### src/rtl/node_stream_if.sv
// NoC endpoint: buffers TB packets and serialises them MSB-first onto a FLIT_W link,
// reassembles inbound flit streams into an RX queue, and keeps per-node packet counters.
module node_stream_if #(
  parameter int NODEID    = 0,
  parameter int PKT_W     = 32,
  parameter int FLIT_W    = 8,
  parameter int TXQ_DEPTH = 4,
  parameter int RXQ_DEPTH = 2,
  parameter int CNT_W     = 16
) (
  input  logic              clock,
  input  logic              reset,
  input  logic [PKT_W-1:0]  pkt_in,
  input  logic              pkt_in_avail,
  output logic              cQ_full,
  output logic [PKT_W-1:0]  pkt_out,
  output logic              pkt_out_avail,
  input  logic              pkt_out_ready,
  input  logic              free_outbound,
  output logic              put_outbound,
  output logic [FLIT_W-1:0] payload_outbound,
  output logic              free_inbound,
  input  logic              put_inbound,
  input  logic [FLIT_W-1:0] payload_inbound,
  output logic [CNT_W-1:0]  tx_pkt_count,
  output logic [CNT_W-1:0]  rx_pkt_count,
  output logic [CNT_W-1:0]  drop_count
);

  localparam int NBEATS = PKT_W / FLIT_W;
  localparam int BEAT_W = $clog2(NBEATS);
  localparam int TXP_W  = (TXQ_DEPTH > 1) ? $clog2(TXQ_DEPTH) : 1;
  localparam int TXC_W  = $clog2(TXQ_DEPTH + 1);
  localparam int RXP_W  = (RXQ_DEPTH > 1) ? $clog2(RXQ_DEPTH) : 1;
  localparam int RXC_W  = $clog2(RXQ_DEPTH + 1);

  localparam logic [BEAT_W-1:0] LAST_BEAT = BEAT_W'(NBEATS - 1);
  localparam logic [TXP_W-1:0]  TX_LAST   = TXP_W'(TXQ_DEPTH - 1);
  localparam logic [TXC_W-1:0]  TX_FULL   = TXC_W'(TXQ_DEPTH);
  localparam logic [RXP_W-1:0]  RX_LAST   = RXP_W'(RXQ_DEPTH - 1);
  localparam logic [RXC_W-1:0]  RX_FULL   = RXC_W'(RXQ_DEPTH);

  if ((PKT_W % FLIT_W) != 0 || NBEATS < 2 || TXQ_DEPTH < 1 || RXQ_DEPTH < 1 || NODEID < 0)
  begin : g_bad_params
    $error("node_stream_if: illegal parameter combination");
  end

  typedef enum logic [0:0] {TX_IDLE = 1'b0, TX_SEND = 1'b1} tx_state_e;
  typedef enum logic [0:0] {RX_IDLE = 1'b0, RX_RECV = 1'b1} rx_state_e;

  logic [PKT_W-1:0]  tx_mem_q [TXQ_DEPTH];
  logic [TXP_W-1:0]  tx_wr_q, tx_wr_d, tx_rd_q, tx_rd_d;
  logic [TXC_W-1:0]  tx_cnt_q, tx_cnt_d;
  logic              tx_push, tx_pop, tx_full;
  logic [PKT_W-1:0]  tx_head;
  tx_state_e         tx_state_q, tx_state_d;
  logic [BEAT_W-1:0] tx_beat_q, tx_beat_d;
  logic [PKT_W-1:0]  tx_shift_q, tx_shift_d;
  logic              tx_gap_q, tx_gap_d;
  logic              put_q, put_d;
  logic [FLIT_W-1:0] payload_q, payload_d;

  logic [PKT_W-1:0]  rx_mem_q [RXQ_DEPTH];
  logic [RXP_W-1:0]  rx_wr_q, rx_wr_d, rx_rd_q, rx_rd_d;
  logic [RXC_W-1:0]  rx_cnt_q, rx_cnt_d;
  logic              rx_push, rx_pop, rx_free;
  logic [PKT_W-1:0]  rx_word;
  rx_state_e         rx_state_q, rx_state_d;
  logic [BEAT_W-1:0] rx_beat_q, rx_beat_d;
  logic [PKT_W-1:0]  rx_asm_q, rx_asm_d;

  logic [CNT_W-1:0]  tx_count_q, tx_count_d;
  logic [CNT_W-1:0]  rx_count_q, rx_count_d;
  logic [CNT_W-1:0]  drop_q, drop_d;

  assign tx_full = (tx_cnt_q == TX_FULL);
  assign tx_push = pkt_in_avail && !tx_full;
  assign tx_head = tx_mem_q[tx_rd_q];

  always_comb begin
    tx_wr_d = tx_wr_q;
    tx_rd_d = tx_rd_q;
    tx_cnt_d = tx_cnt_q;
    drop_d = drop_q;
    if (tx_push) begin
      tx_wr_d = (tx_wr_q == TX_LAST) ? {TXP_W{1'b0}} : tx_wr_q + TXP_W'(1);
    end else begin
      tx_wr_d = tx_wr_q;
    end
    if (tx_pop) begin
      tx_rd_d = (tx_rd_q == TX_LAST) ? {TXP_W{1'b0}} : tx_rd_q + TXP_W'(1);
    end else begin
      tx_rd_d = tx_rd_q;
    end
    case ({tx_push, tx_pop})
      2'b10:   tx_cnt_d = tx_cnt_q + TXC_W'(1);
      2'b01:   tx_cnt_d = tx_cnt_q - TXC_W'(1);
      default: tx_cnt_d = tx_cnt_q;
    endcase
    if (pkt_in_avail && tx_full) begin
      drop_d = drop_q + CNT_W'(1);
    end else begin
      drop_d = drop_q;
    end
  end

  // The gap flag holds IDLE for one cycle after a packet, spacing starts NBEATS+1 apart.
  always_comb begin
    tx_state_d = tx_state_q;
    tx_beat_d  = tx_beat_q;
    tx_shift_d = tx_shift_q;
    tx_gap_d   = 1'b0;
    tx_pop     = 1'b0;
    put_d      = 1'b0;
    payload_d  = {FLIT_W{1'b0}};
    tx_count_d = tx_count_q;
    case (tx_state_q)
      TX_IDLE: begin
        if (!tx_gap_q && (tx_cnt_q != {TXC_W{1'b0}}) && free_outbound) begin
          put_d      = 1'b1;
          payload_d  = tx_head[PKT_W-1 -: FLIT_W];
          tx_shift_d = tx_head << FLIT_W;
          tx_beat_d  = BEAT_W'(1);
          tx_state_d = TX_SEND;
        end else begin
          tx_state_d = TX_IDLE;
        end
      end
      TX_SEND: begin
        payload_d  = tx_shift_q[PKT_W-1 -: FLIT_W];
        tx_shift_d = tx_shift_q << FLIT_W;
        if (tx_beat_q == LAST_BEAT) begin
          tx_pop     = 1'b1;
          tx_gap_d   = 1'b1;
          tx_beat_d  = {BEAT_W{1'b0}};
          tx_count_d = tx_count_q + CNT_W'(1);
          tx_state_d = TX_IDLE;
        end else begin
          tx_beat_d  = tx_beat_q + BEAT_W'(1);
        end
      end
      default: begin
        tx_beat_d  = {BEAT_W{1'b0}};
        tx_state_d = TX_IDLE;
      end
    endcase
  end

  assign rx_free = (rx_state_q == RX_IDLE) && (rx_cnt_q < RX_FULL);
  assign rx_pop  = (rx_cnt_q != {RXC_W{1'b0}}) && pkt_out_ready;
  assign rx_word = {rx_asm_q[PKT_W-FLIT_W-1:0], payload_inbound};

  // Receive: space was reserved at packet start, so the final push cannot overflow.
  always_comb begin
    rx_state_d = rx_state_q;
    rx_beat_d  = rx_beat_q;
    rx_asm_d   = rx_asm_q;
    rx_push    = 1'b0;
    rx_count_d = rx_count_q;
    case (rx_state_q)
      RX_IDLE: begin
        if (rx_free && put_inbound) begin
          rx_asm_d   = rx_word;
          rx_beat_d  = BEAT_W'(1);
          rx_state_d = RX_RECV;
        end else begin
          rx_state_d = RX_IDLE;
        end
      end
      RX_RECV: begin
        rx_asm_d = rx_word;
        if (rx_beat_q == LAST_BEAT) begin
          rx_push    = 1'b1;
          rx_beat_d  = {BEAT_W{1'b0}};
          rx_count_d = rx_count_q + CNT_W'(1);
          rx_state_d = RX_IDLE;
        end else begin
          rx_beat_d  = rx_beat_q + BEAT_W'(1);
        end
      end
      default: begin
        rx_beat_d  = {BEAT_W{1'b0}};
        rx_state_d = RX_IDLE;
      end
    endcase
  end

  always_comb begin
    rx_wr_d = rx_wr_q;
    rx_rd_d = rx_rd_q;
    rx_cnt_d = rx_cnt_q;
    if (rx_push) begin
      rx_wr_d = (rx_wr_q == RX_LAST) ? {RXP_W{1'b0}} : rx_wr_q + RXP_W'(1);
    end else begin
      rx_wr_d = rx_wr_q;
    end
    if (rx_pop) begin
      rx_rd_d = (rx_rd_q == RX_LAST) ? {RXP_W{1'b0}} : rx_rd_q + RXP_W'(1);
    end else begin
      rx_rd_d = rx_rd_q;
    end
    case ({rx_push, rx_pop})
      2'b10:   rx_cnt_d = rx_cnt_q + RXC_W'(1);
      2'b01:   rx_cnt_d = rx_cnt_q - RXC_W'(1);
      default: rx_cnt_d = rx_cnt_q;
    endcase
  end

  // Queue storage needs no reset: pointers and counts define what is valid.
  always_ff @(posedge clock) begin
    if (tx_push) begin
      tx_mem_q[tx_wr_q] <= pkt_in;
    end
    if (rx_push) begin
      rx_mem_q[rx_wr_q] <= rx_word;
    end
  end

  always_ff @(posedge clock) begin
    if (reset) begin
      tx_wr_q    <= {TXP_W{1'b0}};
      tx_rd_q    <= {TXP_W{1'b0}};
      tx_cnt_q   <= {TXC_W{1'b0}};
      tx_state_q <= TX_IDLE;
      tx_beat_q  <= {BEAT_W{1'b0}};
      tx_shift_q <= {PKT_W{1'b0}};
      tx_gap_q   <= 1'b0;
      put_q      <= 1'b0;
      payload_q  <= {FLIT_W{1'b0}};
      rx_wr_q    <= {RXP_W{1'b0}};
      rx_rd_q    <= {RXP_W{1'b0}};
      rx_cnt_q   <= {RXC_W{1'b0}};
      rx_state_q <= RX_IDLE;
      rx_beat_q  <= {BEAT_W{1'b0}};
      rx_asm_q   <= {PKT_W{1'b0}};
      tx_count_q <= {CNT_W{1'b0}};
      rx_count_q <= {CNT_W{1'b0}};
      drop_q     <= {CNT_W{1'b0}};
    end else begin
      tx_wr_q    <= tx_wr_d;
      tx_rd_q    <= tx_rd_d;
      tx_cnt_q   <= tx_cnt_d;
      tx_state_q <= tx_state_d;
      tx_beat_q  <= tx_beat_d;
      tx_shift_q <= tx_shift_d;
      tx_gap_q   <= tx_gap_d;
      put_q      <= put_d;
      payload_q  <= payload_d;
      rx_wr_q    <= rx_wr_d;
      rx_rd_q    <= rx_rd_d;
      rx_cnt_q   <= rx_cnt_d;
      rx_state_q <= rx_state_d;
      rx_beat_q  <= rx_beat_d;
      rx_asm_q   <= rx_asm_d;
      tx_count_q <= tx_count_d;
      rx_count_q <= rx_count_d;
      drop_q     <= drop_d;
    end
  end

  assign cQ_full          = tx_full;
  assign pkt_out_avail    = (rx_cnt_q != {RXC_W{1'b0}});
  assign pkt_out          = pkt_out_avail ? rx_mem_q[rx_rd_q] : {PKT_W{1'b0}};
  assign put_outbound     = put_q;
  assign payload_outbound = payload_q;
  assign free_inbound     = rx_free;
  assign tx_pkt_count     = tx_count_q;
  assign rx_pkt_count     = rx_count_q;
  assign drop_count       = drop_q;

endmodule
### config.mk
export PLATFORM = ihp-sg13g2
export DESIGN_NAME = node_stream_if
export DESIGN_NICKNAME = d
export VERILOG_FILES = /design/src/rtl/node_stream_if.sv
export SDC_FILE = /design/constraint.sdc
export NUM_CORES = 1
export LEC_CHECK = 0
export BUFFER_PORTS_ARGS = -buffer_cell sg13g2_buf_2
export CORE_MARGIN = 17
export CORE_UTILIZATION = 31
export DETAILED_ROUTE_END_ITERATION = 16
export SLEW_MARGIN = 20
export SYNTH_ARGS = -nofsm -noshare
export SYNTH_HDL_FRONTEND = slang
export SYNTH_SLANG_ARGS = --single-unit
### constraint.sdc
create_clock -name clock -period 2.85 [get_ports clock]
set_input_delay 0.57 -clock clock [delete_from_list [all_inputs] [get_ports clock]]
set_output_delay 0.57 -clock clock [all_outputs]
set_load 0.005 [all_outputs]
==> metrics.md, run 1 <==
| Metric | Value |
|---|---|
| Die W | ~330 um |
| Area of the core | 85220 sq um |
| Die area | between 100000 and 150000 sq um |
| Initial antenna violation count | 0 |
| Setup-failing EPs final | 0 |
| Buf/Inv on CP | 3 |
| N_taps | 0 |
| Post-route minimum period | ~2 ns |
| RSZ-0062 raised after global routing | false |
| GRT Metal2 Usage | 13.95% |
| Leak | 3512 nW |
| Initial Util | 31.34% |
| Cts bufs inserted | 49 |
| Row count | 77 |
| Top cell type by total area after synthesis | dfrbpq_1 |
| Top cell type's share of synthesized area | 58.33% |
| Largest family of logic cells by synthesized area | multiplexers |
| Compound-Gate Fraction of Synth Area | 5.359% |
| Vias | 9515 |
| DR WL Metal4 | about 510 um |
| Dpl cell area | 29810 sq um |
| Most frequent cells in the layout | 318 x dfrbpq_1, 318 x tiehi, 199 x mux2_1 |
| R2R depth | 7 |
| Max-cap violations | 0 |
| Syn Area/Cell | 22.26 sq um |
| Worst Hold Class | flop to flop |
| Slew headroom | roughly 76% |
| Drt first pass iters | 4 |
| Worst EP arrival | 1.45 ns |
| Vias in the first global route | 10067 |
| Area Growth Syn to Fin | 19.95% |
| Placed Cells | approximately 1700 |
| Fmax | just under 0.5 GHz |
| Clk sinks | 318 |
| CP Capture Type | primary output |
| Post-synthesis sequential area ratio | 58.33% |
| I/O Pins | 138 |
| # H-tree levels | 3 |
| Via density | 5.571 |
| Simple-gate share of the synthesized area | a little over a tenth |
| Metal3 GRT Util | 9.326% |
| Crit-path slowest cell | nor2_1 |
| Critical Path Max Stage Delay | 0.33 ns |
| GR Util Metal4 | 0.05534% |
| Routed Antenna Nets | 0 |
| Drt wl/cell | 27.87 um |
| Max-fanout violation count | 0 |
| Worst r2r src | tx_cnt_q[2]$_SDFFE_PP0P_ |
| WL final | 47600 um |
| Hold Path End | tx_shift_q[13]$_SDFFE_PP0P_ |
| Clock-pin transition on the worst setup and hold timing paths | 0.02 ns |
| CP most frequent cell | buf_1 |
| Synth area leaders | dfrbpq_1 58%, mux2_1 14%, mux4_1 4.6%, nand2_1 3.6%, a21oi_1 3.4% |
| Grt ovf | 0 |
| Max clock buf depth | 3 |
| Global placer's final weighted congestion | between 0.4 and 0.5 |
| CTS tree | done |
| Fillers | 5182 |
| Gr busiest metal | Metal2 |
| Fin crit share | 70.72% |
| Syn. warnings | 1 |
| Clock root buffer | buf_16 |
| Multiplexer share of the synthesized area | 18.09% |
| Setup TNS | 0 ns |
| Status | complete, no violations |
| Delay-heaviest family, CP | buffers and inverters |
| Metal2 wire length | roughly 26000 um |
| Slew Limit Fails | 0 |
| Hold Crit Start | tx_shift_q[13]$_SDFFE_PP0P_ |
| Die Height | roughly 330 um |
| Mapped cell area | 26710 sq um |
| Hold Slack | 0.2972 ns |
| WP data required | 2.28 ns |
| Measured slew at the worst slew-check pin | about 0.6 ns |
| Worst Clk Skew | ~0.0073 ns |
| Share of layout cells above drive strength 1 | about an eighth |
| # nets final | ~1800 |
| Final cell count without fillers | 1708 |
| DRC violation count after routing | 0 |
| Post-DP HPWL | roughly 37000 um |
| First DRT Iteration DRCs | ~330 |
| Setup crit start kind | flop |
| Ant diodes | 0 |
| First-pass GRT wire length | just over 70000 um |
| Worst-path cell chain | nor2_1 -> buf_1 -> buf_1 -> a21oi_1 -> buf_2 |
| Pin count of the biggest net entering global routing | 9 |
| Crit Path Category | flop to primary output |
| CP max FO | 8 |
| Maximum vdd drop | 3755 uV |
| Flop2flop setup slack | 1.10 ns |
| Final Hold Fails | 0 |
| Post-route cell area | roughly 32000 sq um |
| Synth cell types | 40 |
| Reg-to-Reg End | drop_count[14]$_SDFFE_PP0P_ |
| I/O Buffers | 137 |
| Post-Syn Instances | 1200 |
| Insertion delay to the later sink of the worst-skew pair | 0.27 ns |
| Post-synthesis xor/xnor area fraction | 2.174% |
| Post-cts resize count | 0 |
| Total global-route track usage | about 5.7% |
| Post-CTS Setup Bufs | 0 |
| Hold-fix buffers, CTS | 0 |
| Synth Flop Type | dfrbpq_1 |
| Synth Register Bits | between 300 and 400 |
| Worst hold path depth | 2 |
| Cell Pwr Density | 369.5 nW/um^2 |
| Metal3 routed WL | 21350 um |
==> Yosys cell counts (all sizes together), types with 10 or more instances <==
master and number:
dfrbpq 318, mux4 32, nor3 10, nand4 17
nor4 11, nor2b 10, o21ai 15, xnor2 29
buf 96, xor2 11, nand3 18, and4 10
mux2 199, nand2 133, a21oi 101, inv 36
nor2 68, nand2b 35, a221oi 18
==> worst min-delay path: stages, from the launching register on <==
cell	delay, ns
dfrbpq_1	0.17
nand2_1	0.04
a21oi_1	0.05
==> flip-flops by register name (all words and copies together) (netlist names), 3 cells and up, named ones only <==
register / count
rx_mem_q: 64
payload_outbound: 8
rx_asm_q: 24
rx_pkt_count: 16
tx_cnt_q: 3
tx_mem_q: 128
tx_pkt_count: 16
drop_count: 16
tx_shift_q: 24
==> how the worst max path moves through the flow <==
stage	startpoint	to	cells after the start
6_report	rx_cnt_q[1]$_SDFFE_PP0P_	pkt_out[9]	5
3_3_place_gp	pkt_in_avail	tx_mem_q[1][2]$_DFFE_PP_	6
2_1_floorplan	pkt_in_avail	drop_count[15]$_SDFFE_PP0P_	6
3_5_place_dp	pkt_in_avail	tx_mem_q[1][7]$_DFFE_PP_	6
4_1_cts	rx_cnt_q[1]$_SDFFE_PP0P_	pkt_out[8]	5
5_1_grt	rx_cnt_q[1]$_SDFFE_PP0P_	pkt_out[8]	5
==> layer usage <==
| layer | up-vias | part of all wire [%] |
|---|---|---|
| Metal1 | 5166 | - |
| Metal2 | 4260 | 54 |
| Metal4 | 5 | 1.1 |
| Metal3 | 84 | 45 |
| Metal5 | - | 0.013 |
==> layout make-up <==
type                       instances  area [sq um]  area share [%]
clock buffer                      49          2223           6.938
tie                              318          2308           7.204
multi-input combinational        749          9720           30.34
sequential                       318         15580           48.63
inverter                          36         225.0          0.7023
clock inverter                     1         7.258         0.02266
timing repair buffer             237          1974           6.162
==> where the power goes <==
| part | internal (mW) | switching [mW] | total, mW |
|---|---|---|---|
| clock | 2.50 | 1.32 | 3.82 |
| sequential | 6.96 | 0.256 | 7.22 |
| combinational | 0.470 | 0.327 | 0.797 |
| total | 9.93 | 1.90 | 11.8 |
==> through the flow <==
step | total power, mW | util (%) | setup slack (ns)
2_1_floorplan | 7.828 | - | 1.429
3_3_place_gp | 8.028 | 34.97 | 0.8304
3_5_place_dp | 8.065 | 34.97 | 0.7755
4_1_cts | 11.91 | 37.59 | 0.7236
5_1_grt | 12.21 | 37.59 | 0.6336
6_report | 11.84 | 37.59 | 0.8343
==> cell families after synthesis <==
logic type / count (synthesis)
DFF: 318
muxes: 231
AOI/OAI and AO/OA: 144
xor gates and xnor gates: 40
other: 1
and+or+nand+nor: 334
buffers and inverters: 132
Power figures use the tool's default switching activity.
==> run 2, diff against run 1 <==
==> constraint.sdc (replaced) <==
create_clock -name clock -period 2.05 [get_ports clock]
set_input_delay 0.41 -clock clock [delete_from_list [all_inputs] [get_ports clock]]
set_output_delay 0.41 -clock clock [all_outputs]
set_load 0.005 [all_outputs]
==> run 2 against run 1 <==
Compared with the run above:
- sequential share of layout area down 0.25 points
- utilization up 0.19 points
- routed wire length about the same
- clock power up 39%
- sequential cell count unchanged
- register-to-register slack worse by 0.58 ns
- power up 39%
- non-clock buffer count up 18
- first-iteration DRC count up 5.2%
- critical path depth down 1
- hold slack better by 0.0024 ns
==> metrics.md, run 2 (synthesized netlist as in run 1, its figures left out) <==
| Metric | Value |
|---|---|
| CP max FO | 8 |
| Max clock buf depth | 3 |
| Area of the core | 85220 sq um |
| Internal | 13.82 mW |
| Fin crit share | between 80% and 90% |
| Via density | 5.492 |
| DRC violation count after routing | 0 |
| Cell Pwr Density | 510.7 nW/um^2 |
| Metal3 GRT Util | a little under a tenth |
| Insertion delay to the later sink of the worst-skew pair | about 0.27 ns |
| Max-cap violations | 0 |
| # H-tree levels | 3 |
| Clock-pin transition on the worst setup and hold timing paths | 0.02 ns |
| Status | complete, no violations |
| Post-cts resize count | 0 |
| Initial Util | a little under a third |
| Combinational Power Share | roughly 6.8% |
| Final Hold Fails | 0 |
| Ant diodes | 0 |
| I/O Buffers | between 100 and 150 |
| First DRT Iteration DRCs | 343 |
| Vias in the first global route | 10187 |
| R2R depth | 6 |
| Vias | ~9500 |
| Placed Cells | 1676 |
| N_taps | 0 |
| GR Util Metal4 | less than 1% |
| Worst-path cell chain | nor2_1 -> buf_1 -> a21oi_1 -> buf_2 |
| Pin count of the biggest net entering global routing | 9 |
| Routed Antenna Nets | 0 |
| Drt wl/cell | 27.56 um |
| Cts bufs inserted | 49 |
| Switching power | 2.624 mW |
| Slew headroom | 82.82% |
| Stages on the worst setup path | 4 |
| Worst Hold Class | flop to flop |
| Clock power frac | between 30% and 40% |
| First-pass GRT wire length | ~73000 um |
| Register with the most flip-flops | tx_mem_q |
| Setup-failing EPs final | 0 |
| Crit. Startpoint | rx_cnt_q[1]$_SDFFE_PP0P_ |
| Delay-heaviest family, CP | buffers and inverters |
| Crit Path Category | flop to primary output |
| Hold Crit Start | tx_shift_q[8]$_SDFFE_PP0P_ |
| Post-CTS Setup Bufs | 0 |
| Share of layout cells above drive strength 1 | 12.22% |
| I/O Pins | 138 |
| Initial antenna violation count | 0 |
| Drt first pass iters | 4 |
| CP Capture Type | primary output |
| Buf/Inv on CP | 2 |
| Row count | 77 |
| Worst r2r src | tx_cnt_q[2]$_SDFFE_PP0P_ |
| Worst hold path depth | 2 |
| CTS tree | done |
| Slew Limit Fails | 0 |
| Global placer's final weighted congestion | 0.4811 |
| Final cell count without fillers | roughly 1700 |
| Setup crit start kind | flop |
| Largest regs | tx_mem_q: 128 flops, rx_mem_q: 64 flops |
| Area Growth Syn to Fin | 20.57% |
| Measured slew at the worst slew-check pin | between 0.4 and 0.5 ns |
| RSZ-0062 raised after global routing | false |
| Die area | 107300 sq um |
| Critical Path Max Stage Delay | around 0.35 ns |
| Sw Share | 15.96% |
| Post-route minimum period | 1.718 ns |
| WL final | 47570 um |
| Grt ovf | 0 |
| Hold Path End | tx_shift_q[8]$_SDFFE_PP0P_ |
| Post-DP HPWL | 36750 um |
| GRT Metal2 Usage | between 10 and 15% |
| WP data required | about 1.6 ns |
| Reg power frac | 61.0% |
| Maximum vdd drop | 10440 uV |
| Die Height | 327.5 um |
| Leak | 3499 nW |
| Crit-path slowest cell | nor2_1 |
| Max reg flops | 128 |
| Reg-to-Reg End | tx_mem_q[1][16]$_DFFE_PP_ |
| Max-fanout violation count | 0 |
| Worst EP arrival | between 1 and 1.5 ns |
| Hold-fix buffers, CTS | 0 |
| Fmax | 0.5822 GHz |
| Fin util | a little under two fifths |
| Clk sinks | roughly 320 |
| Gr busiest metal | Metal2 |
| Clock root buffer | buf_16 |
| Worst Clk Skew | 0.009846 ns |
| Total global-route track usage | 5.774% |
| Most frequent cells in the layout | 318 x dfrbpq_1, 318 x tiehi, 199 x mux2_1 |
| Flop2flop setup slack | 0.52 ns |
| Die W | 327.5 um |
| # nets final | 1773 |
| Setup TNS | 0 ns |
## run 2: cell count changes in the layout (fill, tap and decap cells not counted), sizes merged
cell	previous run	this run
buf	286	304
## run 2: layout make-up
class	count	area (sq um)
clock buffer	49	2223
clock inverter	1	7.258
fill	5206	53020
inverter	36	225.0
multi-input combinational	749	9720
sequential	318	15580
tie	318	2308
timing repair buffer	255	2137
## run 2: worst max-delay path by stage
| stage | to |
|---|---|
| floorplan | drop_count[15]$_SDFFE_PP0P_ |
| global placement | drop_count[8]$_SDFFE_PP0P_ |
| detailed placement | drop_count[8]$_SDFFE_PP0P_ |
| CTS | pkt_out[8] |
| global route | pkt_out[8] |
| finish | pkt_out[8] |
## run 2: routing by layer
layer   share of wire (%)  up-vias  routed length [um]
Metal2                 55     4228               26060
Metal4               0.71        0                 339
Metal1                  -     5202                   -
Metal5                  0        -                   0
Metal3                 44       49               21170
## run 2: worst register-to-register path, stage by stage (launching register included)
cell      delay [ns]
dfrbpq_1        0.34
buf_1           0.18
a21oi_2         0.12
nand3b_1        0.07
buf_1           0.21
buf_1           0.28
mux2_1          0.22
## run 2: metrics by stage
step	hold WS, ns	instance area, sq um	setup slack, ns	power (mW)
2_1_floorplan	0.2777	29010	0.7887	10.88
3_3_place_gp	0.2881	29970	0.4558	11.16
3_5_place_dp	0.2919	29970	0.4204	11.21
4_1_cts	0.2943	32200	0.2552	16.55
5_1_grt	0.3079	32200	0.1662	16.99
6_report	0.2997	32200	0.3325	16.44
## run 2: power by group through the flow
stage / registers (mW) / clock network, mW / logic, mW
6_report: 10.0 / 5.30 / 1.11
3_3_place_gp: 10.1 / 0 / 1.08
5_1_grt: 10.1 / 5.64 / 1.24
2_1_floorplan: 9.95 / 0 / 0.937
4_1_cts: 10.0 / 5.39 / 1.12
3_5_place_dp: 10.1 / 0 / 1.11
==> run 3, diff against run 2 <==
==> constraint.sdc (replaced) <==
create_clock -name clock -period 1.7 [get_ports clock]
set_input_delay 0.34 -clock clock [delete_from_list [all_inputs] [get_ports clock]]
set_output_delay 0.34 -clock clock [all_outputs]
set_load 0.005 [all_outputs]
==> run 3 against run 2 <==
Compared with the run above:
- critical path depth up 1
- power up 21%
- non-clock buffer count up 2
- utilization up 0.13 points
- via count up 1.2%
- first-iteration DRC count up 24%
- register-to-register slack worse by 0.22 ns
- final area up 0.34%
- sequential power up 21%
- clock skew up 0.0015 ns
- global-route usage up 0.12 points
- final cell count up 0.12%
- critical path type unchanged
- critical endpoint is now pkt_out[9]
- largest cell class unchanged
==> metrics.md, run 3 (synthesized netlist as in run 1, its figures left out) <==
| Metric | Value |
|---|---|
| Register with the most flip-flops | tx_mem_q |
| RSZ-0062 raised after global routing | false |
| Worst Clk Skew | around 0.011 ns |
| Metal3 routed WL | 22510 um |
| # nets final | 1775 |
| Critical Path Max Stage Delay | about 0.21 ns |
| DR WL Metal4 | approximately 800 um |
| Die area | 107300 sq um |
| Delay-heaviest family, CP | buffers and inverters |
| DRC violation count after routing | 0 |
| Largest regs | tx_mem_q: 128 flops, rx_mem_q: 64 flops |
| Share of layout cells above drive strength 1 | between 10% and 20% |
| Ant diodes | 0 |
| Clock root buffer | buf_16 |
| WL final | approximately 49000 um |
| Metal2 wire length | 25540 um |
| Insertion delay to the later sink of the worst-skew pair | 0.27 ns |
| Global placer's final weighted congestion | approximately 0.5 |
| Setup crit start kind | flop |
| Area of the core | roughly 85000 sq um |
| R2R depth | 5 |
| Cts bufs inserted | 49 |
| Clk sinks | 318 |
| WP data required | between 1 and 1.5 ns |
| Slew headroom | 83.69% |
| Fin crit share | 90.63% |
| Grt ovf | 0 |
| Hold Slack | 0.2804 ns |
| Drt first pass iters | 4 |
| Post-cts resize count | 1 |
| Stages on the worst setup path | 5 |
| Slew Limit Fails | 0 |
| CP most frequent cell | buf_1 |
| CTS tree | done |
| Initial Util | 31.34% |
| Status | complete, no violations |
| Die Height | 327.5 um |
| I/O Pins | 138 |
| Most frequent cells in the layout | 318 x dfrbpq_1, 318 x tiehi, 199 x mux2_1 |
| Area Growth Syn to Fin | 20.98% |
| I/O Buffers | 137 |
| CP max FO | 7 |
| N_taps | 0 |
| Die W | around 330 um |
| Pin count of the biggest net entering global routing | 9 |
| Buf/Inv on CP | 3 |
| Crit-path slowest cell | dfrbpq_1 |
| Max reg flops | 128 |
| Routed Antenna Nets | 0 |
| Row count | 77 |
| First DRT Iteration DRCs | 425 |
| Placed Cells | approximately 1700 |
| Final Hold Fails | 0 |
| Fin util | 37.91% |
| First-pass GRT wire length | about 74000 um |
| Worst hold path depth | 3 |
| Measured slew at the worst slew-check pin | 0.4091 ns |
| Final cell count without fillers | about 1700 |
| Setup-failing EPs final | 0 |
| Worst Hold Class | input pin to flop |
| Setup TNS | 0 ns |
| Via density | 5.553 |
| # H-tree levels | 3 |
| Cell Pwr Density | about 620 nW/um^2 |
| Worst-path cell chain | buf_1 -> buf_1 -> nand2_1 -> a21oi_1 -> buf_2 |
| Clock-pin transition on the worst setup and hold timing paths | 0.02 ns |
| Crit Path Category | flop to primary output |
| Fmax | 0.6491 GHz |
| Total global-route track usage | about 5.9% |
| Max-cap violations | 0 |
| Post-CTS Setup Bufs | 0 |
| Vias in the first global route | 10317 |
| Drt wl/cell | 28.27 um |
| Post-route minimum period | 1.541 ns |
| Hold-fix buffers, CTS | 0 |
| Max-fanout violation count | 0 |
| Maximum vdd drop | approximately 8900 uV |
| CP Capture Type | primary output |
| Vias | 9595 |
| Worst EP arrival | between 1 and 1.5 ns |
| Leak | roughly 3500 nW |
| Post-DP HPWL | 37770 um |
| Initial antenna violation count | 0 |
| Max clock buf depth | 3 |
-- run 3: cell types whose count changed in the layout (fill, tap and decap cells not counted), sizes merged --
cell	previous run	this run
buf	304	306
-- run 3: metrics by stage --
step | area [sq um] | setup slack, ns | power (mW)
after floorplan | 29010 | 0.5087 | 13.12
after detailed placement | 30080 | 0.2356 | 13.55
after global placement | 30080 | 0.1923 | 13.49
after global routing | 32310 | 0.04101 | 20.50
final | 32310 | 0.1593 | 19.90
after CTS | 32310 | 0.1100 | 20.02
-- run 3: power by group --
group | total [mW] | internal [mW] | switching [mW]
logic | 1.37 | 0.800 | 0.571
clock network | 6.42 | 4.20 | 2.22
registers | 12.1 | 11.7 | 0.430
total | 19.9 | 16.7 | 3.23
-- run 3: final cells by class --
| class | count | area (sq um) |
|---|---|---|
| flip-flops and latches | 318 | 15580 |
| inverters | 36 | 225.0 |
| fillers | 5171 | 52910 |
| clock inverters | 1 | 7.258 |
| tie cells | 318 | 2308 |
| clock buffers | 49 | 2223 |
| multi-input cells | 749 | 9723 |
| repair buffers | 257 | 2244 |
-- run 3: final timing paths --
kind | from | to | slack [ns]
hold reg to reg | tx_shift_q[17]$_SDFFE_PP0P_ | tx_shift_q[25]$_SDFFE_PP0P_ | 0.30
setup reg to reg | rx_state_q$_SDFF_PP0_ | rx_mem_q[1][5]$_DFFE_PP_ | 0.30
hold / removal | payload_inbound[4] | rx_asm_q[4]$_SDFFE_PP0P_ | 0.28
setup / recovery | flop | pkt_out[9] | 0.16
-- run 3: worst register-to-register path, stage delays in order (launching register included) --
cell	delay, ns
dfrbpq_1	0.23
buf_1	0.14
and3_1	0.24
nand2_2	0.24
buf_1	0.24
mux2_1	0.18
-- run 3: metal layers --
metal   GRT usage [%]  vias to the layer above  share of wire, %
Metal3          10.06                       89                46
Metal5              0                        -                 0
Metal1              -                     5207                 -
Metal4        0.05139                        0               1.6
Metal2          13.80                     4299                52
